[src/rtl/sync_location_tracker.sv]
// sync_location_tracker: tracks pixel (x, y, frame) from hsync/vsync with saturating
// coordinates, sticky overflow flags, line-length capture and start pulses.
module sync_location_tracker #(
  parameter int X_WIDTH     = 16,
  parameter int Y_WIDTH     = 16,
  parameter int FRAME_WIDTH = 16,
  parameter int X_MAX       = 1023,
  parameter int Y_MAX       = 1023,
  parameter int SYNC_EDGE   = 0
) (
  input  logic                   clk,
  input  logic                   reset,
  input  logic                   en,
  input  logic                   hsync,
  input  logic                   vsync,
  output logic [X_WIDTH-1:0]     x,
  output logic [Y_WIDTH-1:0]     y,
  output logic [FRAME_WIDTH-1:0] frame,
  output logic [X_WIDTH-1:0]     line_len,
  output logic                   line_start,
  output logic                   frame_start,
  output logic                   x_ovf,
  output logic                   y_ovf
);
  localparam logic [X_WIDTH-1:0] XM = X_WIDTH'(X_MAX);
  localparam logic [Y_WIDTH-1:0] YM = Y_WIDTH'(Y_MAX);
  logic hs_d, vs_d, hev, vev;
  // Edge history only advances on enabled cycles so held syncs across gaps count once.
  always_comb begin
    hev = (SYNC_EDGE != 0) ? (hsync & ~hs_d) : hsync;
    vev = (SYNC_EDGE != 0) ? (vsync & ~vs_d) : vsync;
  end
  always_ff @(posedge clk or posedge reset) begin
    if (reset) begin
      x           <= '0;
      y           <= '0;
      frame       <= '0;
      line_len    <= '0;
      line_start  <= 1'b0;
      frame_start <= 1'b0;
      x_ovf       <= 1'b0;
      y_ovf       <= 1'b0;
      hs_d        <= 1'b0;
      vs_d        <= 1'b0;
    end else begin
      line_start  <= 1'b0;
      frame_start <= 1'b0;
      if (en) begin
        hs_d <= hsync;
        vs_d <= vsync;
        if (vev) begin
          x           <= '0;
          y           <= '0;
          frame       <= frame + 1'b1;
          x_ovf       <= 1'b0;
          y_ovf       <= 1'b0;
          frame_start <= 1'b1;
        end else if (hev) begin
          line_len   <= x;
          x          <= '0;
          line_start <= 1'b1;
          if (y < YM) y <= y + 1'b1;
          else y_ovf <= 1'b1;
        end else if (x < XM) begin
          x <= x + 1'b1;
        end else begin
          x_ovf <= 1'b1;
        end
      end
    end
  end
endmodule

[config.mk]
export PLATFORM = ihp-sg13g2
export DESIGN_NAME = sync_location_tracker
export DESIGN_NICKNAME = d
export VERILOG_FILES = /design/src/rtl/sync_location_tracker.sv
export SDC_FILE = /design/constraint.sdc
export NUM_CORES = 1
export LEC_CHECK = 0
export ABC_AREA = 1
export BUFFER_PORTS_ARGS = -buffer_cell sg13g2_buf_2
export CAP_MARGIN = 5
export CORE_MARGIN = 24
export CORE_UTILIZATION = 30
export CTS_CLUSTER_SIZE = 6
export DETAILED_ROUTE_END_ITERATION = 7
export PLACE_DENSITY = 0.55
export SLEW_MARGIN = 25
export SYNTH_ARGS = -nofsm -noshare
export SYNTH_HDL_FRONTEND = slang
export SYNTH_SLANG_ARGS = --single-unit
export TNS_END_PERCENT = 50
[constraint.sdc]
create_clock -name clk -period 2.15 [get_ports clk]
set_clock_uncertainty 0.15 [all_clocks]
set_input_delay 0.43 -clock clk [delete_from_list [all_inputs] [get_ports clk]]
set_output_delay 0.43 -clock clk [all_outputs]
set_load 0.01 [all_outputs]
[ihp-sg13g2_excerpts/config.mk]
# Excerpt of ihp-sg13g2/config.mk
# The design's config.mk overrides what is set with ?=.
export DONT_USE_CELLS += \
sg13g2_lgcp_1 \
sg13g2_sighold \
sg13g2_slgcp_1 \
sg13g2_dfrbp_2
export MIN_ROUTING_LAYER    ?= Metal2
export MAX_ROUTING_LAYER    ?= Metal5
[ihp-sg13g2_excerpts/tech.lef]
# Excerpt of ihp-sg13g2/lef/sg13g2_tech.lef
LAYER Metal1
  TYPE ROUTING ;
  DIRECTION HORIZONTAL ;
  PITCH 0.42 ;
  WIDTH 0.16 ;
END Metal1
LAYER Metal2
  TYPE ROUTING ;
  DIRECTION VERTICAL ;
  PITCH 0.48 ;
  WIDTH 0.20 ;
END Metal2
LAYER Metal3
  TYPE ROUTING ;
  DIRECTION HORIZONTAL ;
  PITCH 0.42 ;
  WIDTH 0.20 ;
END Metal3
LAYER Metal4
  TYPE ROUTING ;
  DIRECTION VERTICAL ;
  PITCH 0.48 ;
  WIDTH 0.20 ;
END Metal4
LAYER Metal5
  TYPE ROUTING ;
  DIRECTION HORIZONTAL ;
  PITCH 0.42 ;
  WIDTH 0.20 ;
END Metal5
# Excerpt of ihp-sg13g2/lef/sg13g2_stdcell.lef
SITE CoreSite
  CLASS CORE ;
  SIZE 0.48 BY 3.78 ;
END CoreSite
[ihp-sg13g2_excerpts/setRC.tcl]
# Excerpt of ihp-sg13g2/setRC.tcl
# kohm/um and pF/um, for estimates until the routed wires are extracted.
set_layer_rc -layer Metal2 -resistance 2.53519E-03 -capacitance 1.69121E-04
set_layer_rc -layer Metal3 -resistance 1.54329E-03 -capacitance 1.82832E-04
set_layer_rc -layer Metal4 -resistance 6.31424E-04 -capacitance 1.66454E-04
set_layer_rc -layer Metal5 -resistance 6.84051E-04 -capacitance 8.57431E-05
set_wire_rc -signal -resistance 2.07259E-03 -capacitance 1.73072E-04
set_wire_rc -clock -resistance 2.48603E-03 -capacitance 1.44812E-04
[ihp-sg13g2_excerpts/cells.lib]
/* Parts of the Liberty data used for synthesis and timing (excerpt, values as in the source).
   Cells: for some kinds of gate, the type with the most total area after synthesis. Some cells of
   the worst setup path after synthesis are included. Some of that path's arcs have their delay
   table, with only the index points near the path's slews and loads. Where several tables fit an
   arc's edges, the slowest sets its delay; tables that set no delay on this path are left out.
   Everything else is left out. */
/* ihp-sg13g2/lib/sg13g2_stdcell_typ_1p20V_25C.lib */
library (sg13g2_stdcell_typ_1p20V_25C) {
  delay_model : table_lookup;
  capacitive_load_unit (1,pf);
  leakage_power_unit : "1pW";
  time_unit : "1ns";
  voltage_unit : "1V";
  nom_temperature : 25;
  nom_voltage : 1.2;
  operating_conditions (sg13g2_stdcell_typ_1p20V_25C) {
    process : 1;
    temperature : 25;
    voltage : 1.2;
  }
  lu_table_template (TIMING_DELAY_7x7ds1) {
    variable_1 : input_net_transition;
    variable_2 : total_output_net_capacitance;
  }
  cell (sg13g2_a21oi_1) {
    area : 9.072;
    cell_leakage_power : 114.477;
    pin (Y) {
      direction : "output";
      function : "!((A1*A2)+B1)";
      max_capacitance : 0.3;
    }
    pin (A1) {
      direction : "input";
      capacitance : 0.00301392;
    }
    pin (A2) {
      direction : "input";
      capacitance : 0.00304949;
    }
    pin (B1) {
      direction : "input";
      capacitance : 0.00287829;
    }
  }
  cell (sg13g2_dfrbpq_1) {
    area : 48.9888;
    cell_leakage_power : 510.516;
    pin (Q) {
      direction : "output";
      function : "IQ";
      max_capacitance : 0.3;
    }
    pin (CLK) {
      direction : "input";
      capacitance : 0.00276968;
    }
    pin (D) {
      direction : "input";
      capacitance : 0.00141962;
    }
    pin (RESET_B) {
      direction : "input";
      capacitance : 0.00508666;
    }
    ff (IQ,IQN) {
      clear : "RESET_B'";
      clocked_on : "CLK";
      next_state : "D";
    }
  }
  cell (sg13g2_nand2_1) {
    area : 7.2576;
    cell_leakage_power : 81.2456;
    pin (Y) {
      direction : "output";
      function : "!(A*B)";
      max_capacitance : 0.3;
      timing () {
        related_pin : "B";
        timing_sense : negative_unate;
        timing_type : combinational;
        cell_fall (TIMING_DELAY_7x7ds1) {
          index_1 ("0.0186, 0.0966, 0.174");
          index_2 ("0.001, 0.0234, 0.039");
          values ( \
            "0.0350609, 0.128175, 0.191859", \
            "0.0596944, 0.16506, 0.229528", \
            "0.0739712, 0.196359, 0.264002" \
          );
        }
      }
    }
    pin (A) {
      direction : "input";
      capacitance : 0.00288593;
    }
    pin (B) {
      direction : "input";
      capacitance : 0.00297812;
    }
  }
  cell (sg13g2_nand2_2) {
    area : 10.8864;
    pin (Y) {
      direction : "output";
      function : "!(A*B)";
      max_capacitance : 0.6;
      timing () {
        related_pin : "B";
        timing_sense : negative_unate;
        timing_type : combinational;
        cell_fall (TIMING_DELAY_7x7ds1) {
          index_1 ("0.0186, 0.0966, 0.174");
          index_2 ("0.001, 0.0468");
          values ( \
            "0.0335398, 0.133185", \
            "0.0573555, 0.170153", \
            "0.0707263, 0.201703" \
          );
        }
      }
    }
    pin (A) {
      direction : "input";
      capacitance : 0.00559162;
    }
    pin (B) {
      direction : "input";
      capacitance : 0.00571313;
    }
  }
  cell (sg13g2_nand3_1) {
    area : 9.072;
    pin (Y) {
      direction : "output";
      function : "!(A*B*C)";
      max_capacitance : 0.3;
      timing () {
        related_pin : "A";
        timing_sense : negative_unate;
        timing_type : combinational;
        cell_fall (TIMING_DELAY_7x7ds1) {
          index_1 ("0.0186, 0.0966, 0.174");
          index_2 ("0.001, 0.0234, 0.039");
          values ( \
            "0.0439296, 0.180243, 0.273306", \
            "0.0694206, 0.217081, 0.310674", \
            "0.0856332, 0.252329, 0.347774" \
          );
        }
      }
    }
    pin (A) {
      direction : "input";
      capacitance : 0.00287977;
    }
    pin (B) {
      direction : "input";
      capacitance : 0.00300949;
    }
    pin (C) {
      direction : "input";
      capacitance : 0.00297917;
    }
  }
  cell (sg13g2_nor2_1) {
    area : 7.2576;
    cell_leakage_power : 82.9235;
    pin (Y) {
      direction : "output";
      function : "!(A+B)";
      max_capacitance : 0.3;
    }
    pin (A) {
      direction : "input";
      capacitance : 0.00304068;
    }
    pin (B) {
      direction : "input";
      capacitance : 0.00291906;
    }
  }
  cell (sg13g2_nor2b_1) {
    area : 9.072;
    pin (Y) {
      direction : "output";
      function : "!(A+!B_N)";
      max_capacitance : 0.3;
      timing () {
        related_pin : "A";
        timing_sense : negative_unate;
        timing_type : combinational;
        cell_rise (TIMING_DELAY_7x7ds1) {
          index_1 ("0.0186, 0.0966");
          index_2 ("0.001, 0.0234");
          values ( \
            "0.035322, 0.168088", \
            "0.0582541, 0.20336" \
          );
        }
      }
    }
    pin (A) {
      direction : "input";
      capacitance : 0.00292348;
    }
    pin (B_N) {
      direction : "input";
      capacitance : 0.00226593;
    }
  }
  cell (sg13g2_nor3_1) {
    area : 9.072;
    pin (Y) {
      direction : "output";
      function : "!(A+B+C)";
      max_capacitance : 0.3;
      timing () {
        related_pin : "A";
        timing_sense : negative_unate;
        timing_type : combinational;
        cell_rise (TIMING_DELAY_7x7ds1) {
          index_1 ("0.0186, 0.0966");
          index_2 ("0.001, 0.0234, 0.039");
          values ( \
            "0.0767666, 0.275602, 0.412142", \
            "0.10234, 0.302984, 0.439952" \
          );
        }
      }
    }
    pin (A) {
      direction : "input";
      capacitance : 0.00301098;
    }
    pin (B) {
      direction : "input";
      capacitance : 0.00302226;
    }
    pin (C) {
      direction : "input";
      capacitance : 0.00289876;
    }
  }
  cell (sg13g2_xnor2_1) {
    area : 14.5152;
    pin (Y) {
      direction : "output";
      function : "!(A^B)";
      max_capacitance : 0.3;
      timing () {
        related_pin : "B";
        timing_sense : positive_unate;
        timing_type : combinational;
        when : "A";
        cell_fall (TIMING_DELAY_7x7ds1) {
          index_1 ("0.0966, 0.174, 0.3294");
          index_2 ("0.001, 0.0234");
          values ( \
            "0.103958, 0.197621", \
            "0.124748, 0.219568", \
            "0.154555, 0.252014" \
          );
        }
      }
    }
    pin (A) {
      direction : "input";
      capacitance : 0.00562179;
    }
    pin (B) {
      direction : "input";
      capacitance : 0.00508831;
    }
  }
}
Word-level counts from Yosys, hierarchy flattened
Cells that the tools add are included.
{"block": "totals", "regBits": 68, "out_inout_bits": 68}
{"block": "op_classes", "addsub": 3, "magnitude_cmp": 2, "eq_ne": 3, "mux": 17, "bitwise_logic": 1, "reduce_logical": 9}
{"op": "16-bit 2-to-1 mux", "count": 6}
{"op": "16-bit by 1-bit adder with 16-bit output, second input constant", "count": 3}
{"op": "16-bit by 10-bit < comparator with 1-bit output, second input constant", "count": 2}
{"op": "3-bit AND reduction", "count": 4}
{"op": "1-bit 2-to-1 mux", "count": 11}
{"op": "2-bit != test, second input constant", "count": 2}
{"op": "2-bit AND reduction", "count": 2}
{"op": "2-bit nonzero test", "count": 2}
{"op": "3-bit nonzero test", "count": 1}
{"op": "2-bit by 1-bit != test with 1-bit output, second input constant", "count": 1}
{"op": "1-bit inverter", "count": 1}

Depth between registers and ports, before layout
{"block": "logic_depth", "word_depth": 4, "ltp_mapped": 12, "mapped_depth_nobuf": 12}

Least setup slack after synthesis
Ideal clock, no wire load.
{"block": "synth_timing", "path_kind": "input port to flip-flop", "startpoint": "input port en", "endpoint": "register frame[15]", "arrival_time_ns": 1.222, "path_slack_ns": 0.655, "path_stages": 8, "path_buffers": 0, "path_cell_list": "nand2_2 nor3_1 nand2_1 nor2b_1 nand2_1 nor2b_1 nand3_1 xnor2_1"}
{"block": "synth_via", "elab_chain_len": 1}
{"element": "from (decl)", "line": "13", "rtl": "input logic en,"}
{"element": "2-bit AND reduction (no line)"}
{"element": "to (signal assigned)", "line": "54", "rtl": "frame <= frame + 1'b1;"}
{"element": "to (decl)", "line": "18", "rtl": "output logic [FRAME_WIDTH-1:0] frame,"}
Every way passes these cells.
A chain may end at the register's enable or synchronous reset.

Worst setup path after layout
{"block": "layout_timing", "startpoint": "register y[0]", "endpoint": "register y[9]"}
{"block": "layout_via", "elab_chain_len": 4, "word_cells_on_any_way": 7, "classes_between": "add/sub: 1; order compare: 1; mux: 3; reduce/logical: 2"}
{"element": "from (decl)", "line": "17", "rtl": "output logic [Y_WIDTH-1:0] y,"}
{"element": "from (signal assigned)", "line": "62", "rtl": "if (y < YM) y <= y + 1'b1;"}
{"element": "16-bit by 1-bit adder with 16-bit output", "line": "62"}
{"element": "16-bit 2-to-1 mux", "line": "62"}
{"element": "16-bit 2-to-1 mux", "line": "58", "rtl": "end else if (hev) begin"}
{"element": "16-bit 2-to-1 mux", "line": "51", "rtl": "if (vev) begin"}
Several ways; a longest one is shown, not always the timed one. The select of a mux whose other input is x is not followed.

Use of the excerpt's cells after synthesis
{"lib_cell": "dfrbpq_1", "count": 68, "total_area_um2": 3331.2}
{"lib_cell": "nand2_1", "count": 45, "total_area_um2": 326.6}
{"lib_cell": "nor2_1", "count": 45, "total_area_um2": 326.6}
{"lib_cell": "a21oi_1", "count": 22, "total_area_um2": 199.6}
{"lib_cell": "nand3_1", "count": 18, "total_area_um2": 163.3}
{"lib_cell": "nor3_1", "count": 17, "total_area_um2": 154.2}
{"lib_cell": "nor2b_1", "count": 14, "total_area_um2": 127.0}
{"lib_cell": "xnor2_1", "count": 8, "total_area_um2": 116.1}
{"lib_cell": "nand2_2", "count": 4, "total_area_um2": 43.5}
{"lib_cell": "other types (16)", "count": 66, "total_area_um2": 600.5}
{"lib_cell": "all cells", "count": 307, "total_area_um2": 5388.7}

Worst setup path after synthesis, arc by arc
Ideal clock, no wire load.
{"block": "synth_launch", "path_kind": "input port to flip-flop", "port_arrival_ns": 0.4300}
{"lib_cell": "nand2_2", "arc": "B->Y", "edges": "rise->fall", "input_transition_ns": 0.0000, "output_load_pF": 0.0224, "arc_delay_ns": 0.0729}
{"lib_cell": "nor3_1", "arc": "A->Y", "edges": "fall->rise", "input_transition_ns": 0.0746, "output_load_pF": 0.0031, "arc_delay_ns": 0.1138}
{"lib_cell": "nand2_1", "arc": "B->Y", "edges": "rise->fall", "input_transition_ns": 0.0883, "output_load_pF": 0.0079, "arc_delay_ns": 0.0892}
{"lib_cell": "nor2b_1", "arc": "A->Y", "edges": "fall->rise", "input_transition_ns": 0.0658, "output_load_pF": 0.0081, "arc_delay_ns": 0.0939}
{"lib_cell": "nand2_1", "arc": "A->Y", "edges": "rise->fall", "input_transition_ns": 0.0923, "output_load_pF": 0.0079, "arc_delay_ns": 0.0862}
{"lib_cell": "nor2b_1", "arc": "A->Y", "edges": "fall->rise", "input_transition_ns": 0.0683, "output_load_pF": 0.0111, "arc_delay_ns": 0.1134}
{"lib_cell": "nand3_1", "arc": "A->Y", "edges": "rise->fall", "input_transition_ns": 0.1154, "output_load_pF": 0.0073, "arc_delay_ns": 0.1162}
{"lib_cell": "xnor2_1", "arc": "B->Y", "edges": "fall->fall", "input_transition_ns": 0.0980, "output_load_pF": 0.0014, "arc_delay_ns": 0.1061}
{"block": "synth_capture", "arrival_time_ns": 1.2218, "required_ns": 1.8770, "path_slack_ns": 0.6552}

==> results by stage <==
Layout:
- The area growth from synthesis to layout is 22.2%.
- The diode insertion count for antenna repair is 0.
- The filler cells instantiated in the layout total 1096.
- The multi-input logic area is approximately 1800 um^2.
- For this run, the post-layout net count is 418.
- The sequential cell area is approximately 3300 um^2.
- The layout cell share with drive strength beyond 1 is between 20% and 30%.

Timing:
- For this run, the top clock speed supported by timing is approximately 600 MHz.
- Setup violations remaining at the end of the flow were counted as 0.
- Of the available clock period, the critical path in the final layout requires 79.7%.
- The worst hold slack is roughly 130 ps.
- The relative slew slack is between 80% and 90%.
- Setup repair after global routing left no endpoint under its margin.
- Setup total negative slack on the finished layout was measured at 0 ps.
- The max-fanout violation count was 1.
- For the pin with the worst max-slew slack, the measured transition is approximately 270 ps.
- The final number of max-transition violations is 0.
- The hold violation count in the final report is 0.
- After layout, the minimum clock period comes to ~1700 ps.

Flow run:
- Max-cap violations in this run came to 0.

Clock network:
- The root buffer cell chosen for the clock tree is sg13g2_buf_4.
- The TritonCTS clock tree is built.
- The tree built by TritonCTS fans out to about 70 sinks.
- The number of hold buffers added after CTS is 0.
- The number of setup buffers added after CTS is 0.
- The CTS buffer count is 17.
- The longest clock path from root to sink contains 2 buffers.
- For the worst-skew pair, the clock arrives at the later sink with an insertion delay of roughly 330 ps.
- The clock transition at the register clock pins on the worst setup and hold paths after CTS is ~30 ps.
- The number of resized instances in the post-cts repair step is 0.
- The count of H-tree levels built during CTS is 4.

Synthesis:
- The flop and latch count out of synthesis is 68.
- Synthesis handed over a netlist of around 310 instances.
- After synthesis, the netlist uses 25 different library cells.
- The synthesized netlist devotes 4.68% of its cell area to compound gates.
- The synthesized-area fraction occupied by and/or/nand/nor cells is a little under a quarter.
- The proportion of synthesized area in mux cells is roughly 1.4%.
- The dominant combinational cell family by area after synthesis is simple AND/OR/NAND/NOR gates.
- The largest total area in the synthesized netlist belongs to sg13g2_dfrbpq_1.
- Summing the sequential cell areas from Yosys gives 61.8% of the chip area.
- Of the total synthesized cell area, the portion taken by XOR and XNOR cells is 3.77%.
- The total standard cell area after synthesis is 5390 um^2.
- The proportion of netlist area held by the largest area contributor is about three fifths.
- The number of nets handed over by synthesis was 312.
- Yosys attributes the largest share of cell area to sg13g2_dfrbpq_1 62%, sg13g2_nand2_1 6.1%, sg13g2_nor2_1 6.1%, sg13g2_a21oi_1 3.7%, sg13g2_inv_1 3.3%.
- The synthesized area divided by synthesized cell count is 17.6 um^2.
- The number of warnings issued by yosys is 1.

Worst hold path:
- The critical hold path startpoint is frame[15].
- The worst min-delay path endpoint is frame[15].
- Along the worst hold path, the cell count comes to 1.
- The worst hold path class is reg -> reg.

Power:
- The power density over the cells is 471 nW/um^2.
- The maximum ir drop on the vdd rail is 3510 uV.
- The static leakage is 696 nW.

Setup path:
- The launch instance of the worst register-to-register path is y[0].
- The flop-to-flop setup slack is 440 ps.
- The endpoint of the most critical register-to-register path is y[9].
- Along the worst path, the maximum fanout reaches 8.
- The number of cells traversed by the worst register-to-register path is 12.
- The worst setup path is captured at a register.
- The worst setup path is launched from a register.
- STA puts the critical path data required time at 2210 ps.
- Data arrives at the worst endpoint at between 1500 and 2000 ps.
- The type of the worst setup path is reg -> reg.

Detailed routing:
- In the routed design, unresolved DRC markers number 0.
- The total iterations of the first detailed-routing run is 4.
- The via count is 2349.
- Wires add up to ~11000 um.
- The detail route stage leaves a number of antenna-violating nets equal to 0.
- The average wire length per cell after detail routing is about 26 um.
- Using the TritonRoute via totals, the vias-per-cell ratio works out to between 5 and 6.
- In this run, the number of DRC markers left after iteration 0 of detailed routing was 111.

Placement:
- The final weighted congestion in routability-driven placement is approximately 0.52.
- The total half-perimeter wirelength after legalization and detailed placement is between 8000 and 9000 um.
- In this run the tool buffered the top-level ports with 72 buffer cells.

Status:
- The checks that failed: fanout limit.
- The run finished, with violations left.

Floorplan:
- The die extent in y is 182 um.
- The total area inside the core boundary comes to between 15000 and 20000 um^2.
- The placement row count is 34.
- The floorplan step defined a die boundary enclosing about 33000 um^2.
- The boundary pin count is 73.
- Once the floorplan was initialized, standard cells occupied between 30% and 40% of the core.
- The flow inserted 0 tap cells.
- From left edge to right edge, the die measures ~180 um.

GRT:
- The via count of the first global-routing pass is roughly 2.5k.
- Entering global routing, the biggest net connects 17 pins.
- The number of antenna violations at the first check in global routing was 0.
- The first global-routing pass estimated around 17000 um of wire.
- Global routing finished with a remaining overflow of 0.
- Global routing consumed, over all layers together, under 10% of the routing resources.
-- per-layer routing --
layer   wire length, um  vias to the layer above  global-route usage [%]
Metal2             5490                     1070                    10.7
Metal1                -                     1264                       -
Metal3             5290                       15                    7.98
Metal5                0                        -                       0
Metal4               56                        0                       0
-- synthesized netlist by cell type --
cell type        number
sg13g2_nand4_1        5
sg13g2_inv_4          1
sg13g2_xnor2_1        8
sg13g2_a22oi_1        2
sg13g2_a21o_1         1
sg13g2_buf_8          1
sg13g2_xor2_1         6
sg13g2_nand2b_1       2
sg13g2_nor2b_1       14
sg13g2_nor3_2         2
sg13g2_buf_2          2
sg13g2_buf_4          1
sg13g2_nor3_1        17
sg13g2_nand2_2        4
sg13g2_nand2_1       45
sg13g2_inv_1         33
sg13g2_a21oi_1       22
sg13g2_nand3_1       18
sg13g2_o21ai_1        2
sg13g2_mux2_2         1
sg13g2_mux2_1         3
sg13g2_and3_1         1
sg13g2_dfrbpq_1      68
sg13g2_nor2_1        45
sg13g2_buf_1          3
-- final cells by class --
| class | instances | share of cell area, % |
|---|---|---|
| clock buffer | 17 | 5.95 |
| sequential | 68 | 50.6 |
| clock inverter | 12 | 0.992 |
| inverter | 34 | 2.89 |
| multi-input combinational | 198 | 27.2 |
| timing repair buffer | 94 | 12.4 |
-- power by group --
group | switching [W] | internal (W) | total, W
clock | 0.000373 | 0.000577 | 0.000950
sequential | 0.0000570 | 0.00185 | 0.00191
combinational | 0.000130 | 0.000117 | 0.000247
-- stage by stage --
| stage | instances | instance area [um^2] | worst slack [ps] | utilization, % | total power (W) |
|---|---|---|---|---|---|
| after floorplan | 307 | 5390 | 174 | - | 0.00205 |
| after global placement | 394 | 6130 | 344 | 35.6 | 0.00218 |
| after detailed placement | 394 | 6130 | 351 | 35.6 | 0.00218 |
| after CTS | 423 | 6580 | 435 | 38.3 | 0.00314 |
| after global routing | 423 | 6580 | 262 | 38.3 | 0.00323 |
| final | 423 | 6580 | 436 | 38.3 | 0.00310 |
-- critical path, stage by stage (launching register included) --
cell,delay [ps]
sg13g2_dfrbpq_1,250
sg13g2_nand2_1,90
sg13g2_nor3_1,200
sg13g2_nand2_1,140
sg13g2_inv_1,80
sg13g2_nand2_1,60
sg13g2_nand2_1,70
sg13g2_nand2_1,70
sg13g2_nand2_2,90
sg13g2_inv_1,120
sg13g2_buf_1,160
sg13g2_nand2b_1,70
sg13g2_a21oi_1,60
-- flip-flops by register name (all words and copies together) (netlist names) --
signal and cells:
y_ovf 1, y 16, line_start 1, x_ovf 1, frame_start 1, x 16
line_len 16, frame 16
-- cell usage in the layout (no fill, tap or decap), types with 3 or more instances in the layout --
cell type,instances
sg13g2_nand2_2,4
sg13g2_nand3_1,18
sg13g2_xnor2_1,8
sg13g2_buf_1,20
sg13g2_nor3_1,17
sg13g2_nor2b_1,14
sg13g2_xor2_1,6
sg13g2_buf_2,74
sg13g2_a21oi_1,22
sg13g2_dfrbpq_1,68
sg13g2_mux2_1,3
sg13g2_buf_8,16
sg13g2_nor2_1,45
sg13g2_nand2_1,45
sg13g2_nand4_1,5
sg13g2_inv_1,45
-- how the worst max path moves through the flow --
stage | endpoint | slack [ps] | start | cells after the start
finish | y[9] | 440 | y[0] | 12
CTS | y[9] | 440 | y[0] | 12
detailed placement | y[9] | 350 | vsync | 8
floorplan | frame[0] | 170 | reset | 1
global placement | y[8] | 340 | vsync | 8
global route | y[8] | 260 | y[0] | 12
-- cell families after synthesis --
kind of cell | Yosys count
AO/OA/AOI/OAI | 27
XOR/XNOR | 14
buffers and inverters | 41
flip-flops | 68
multiplexers | 4
AND/OR/NAND/NOR | 153
Power figures use the tool's default switching activity.
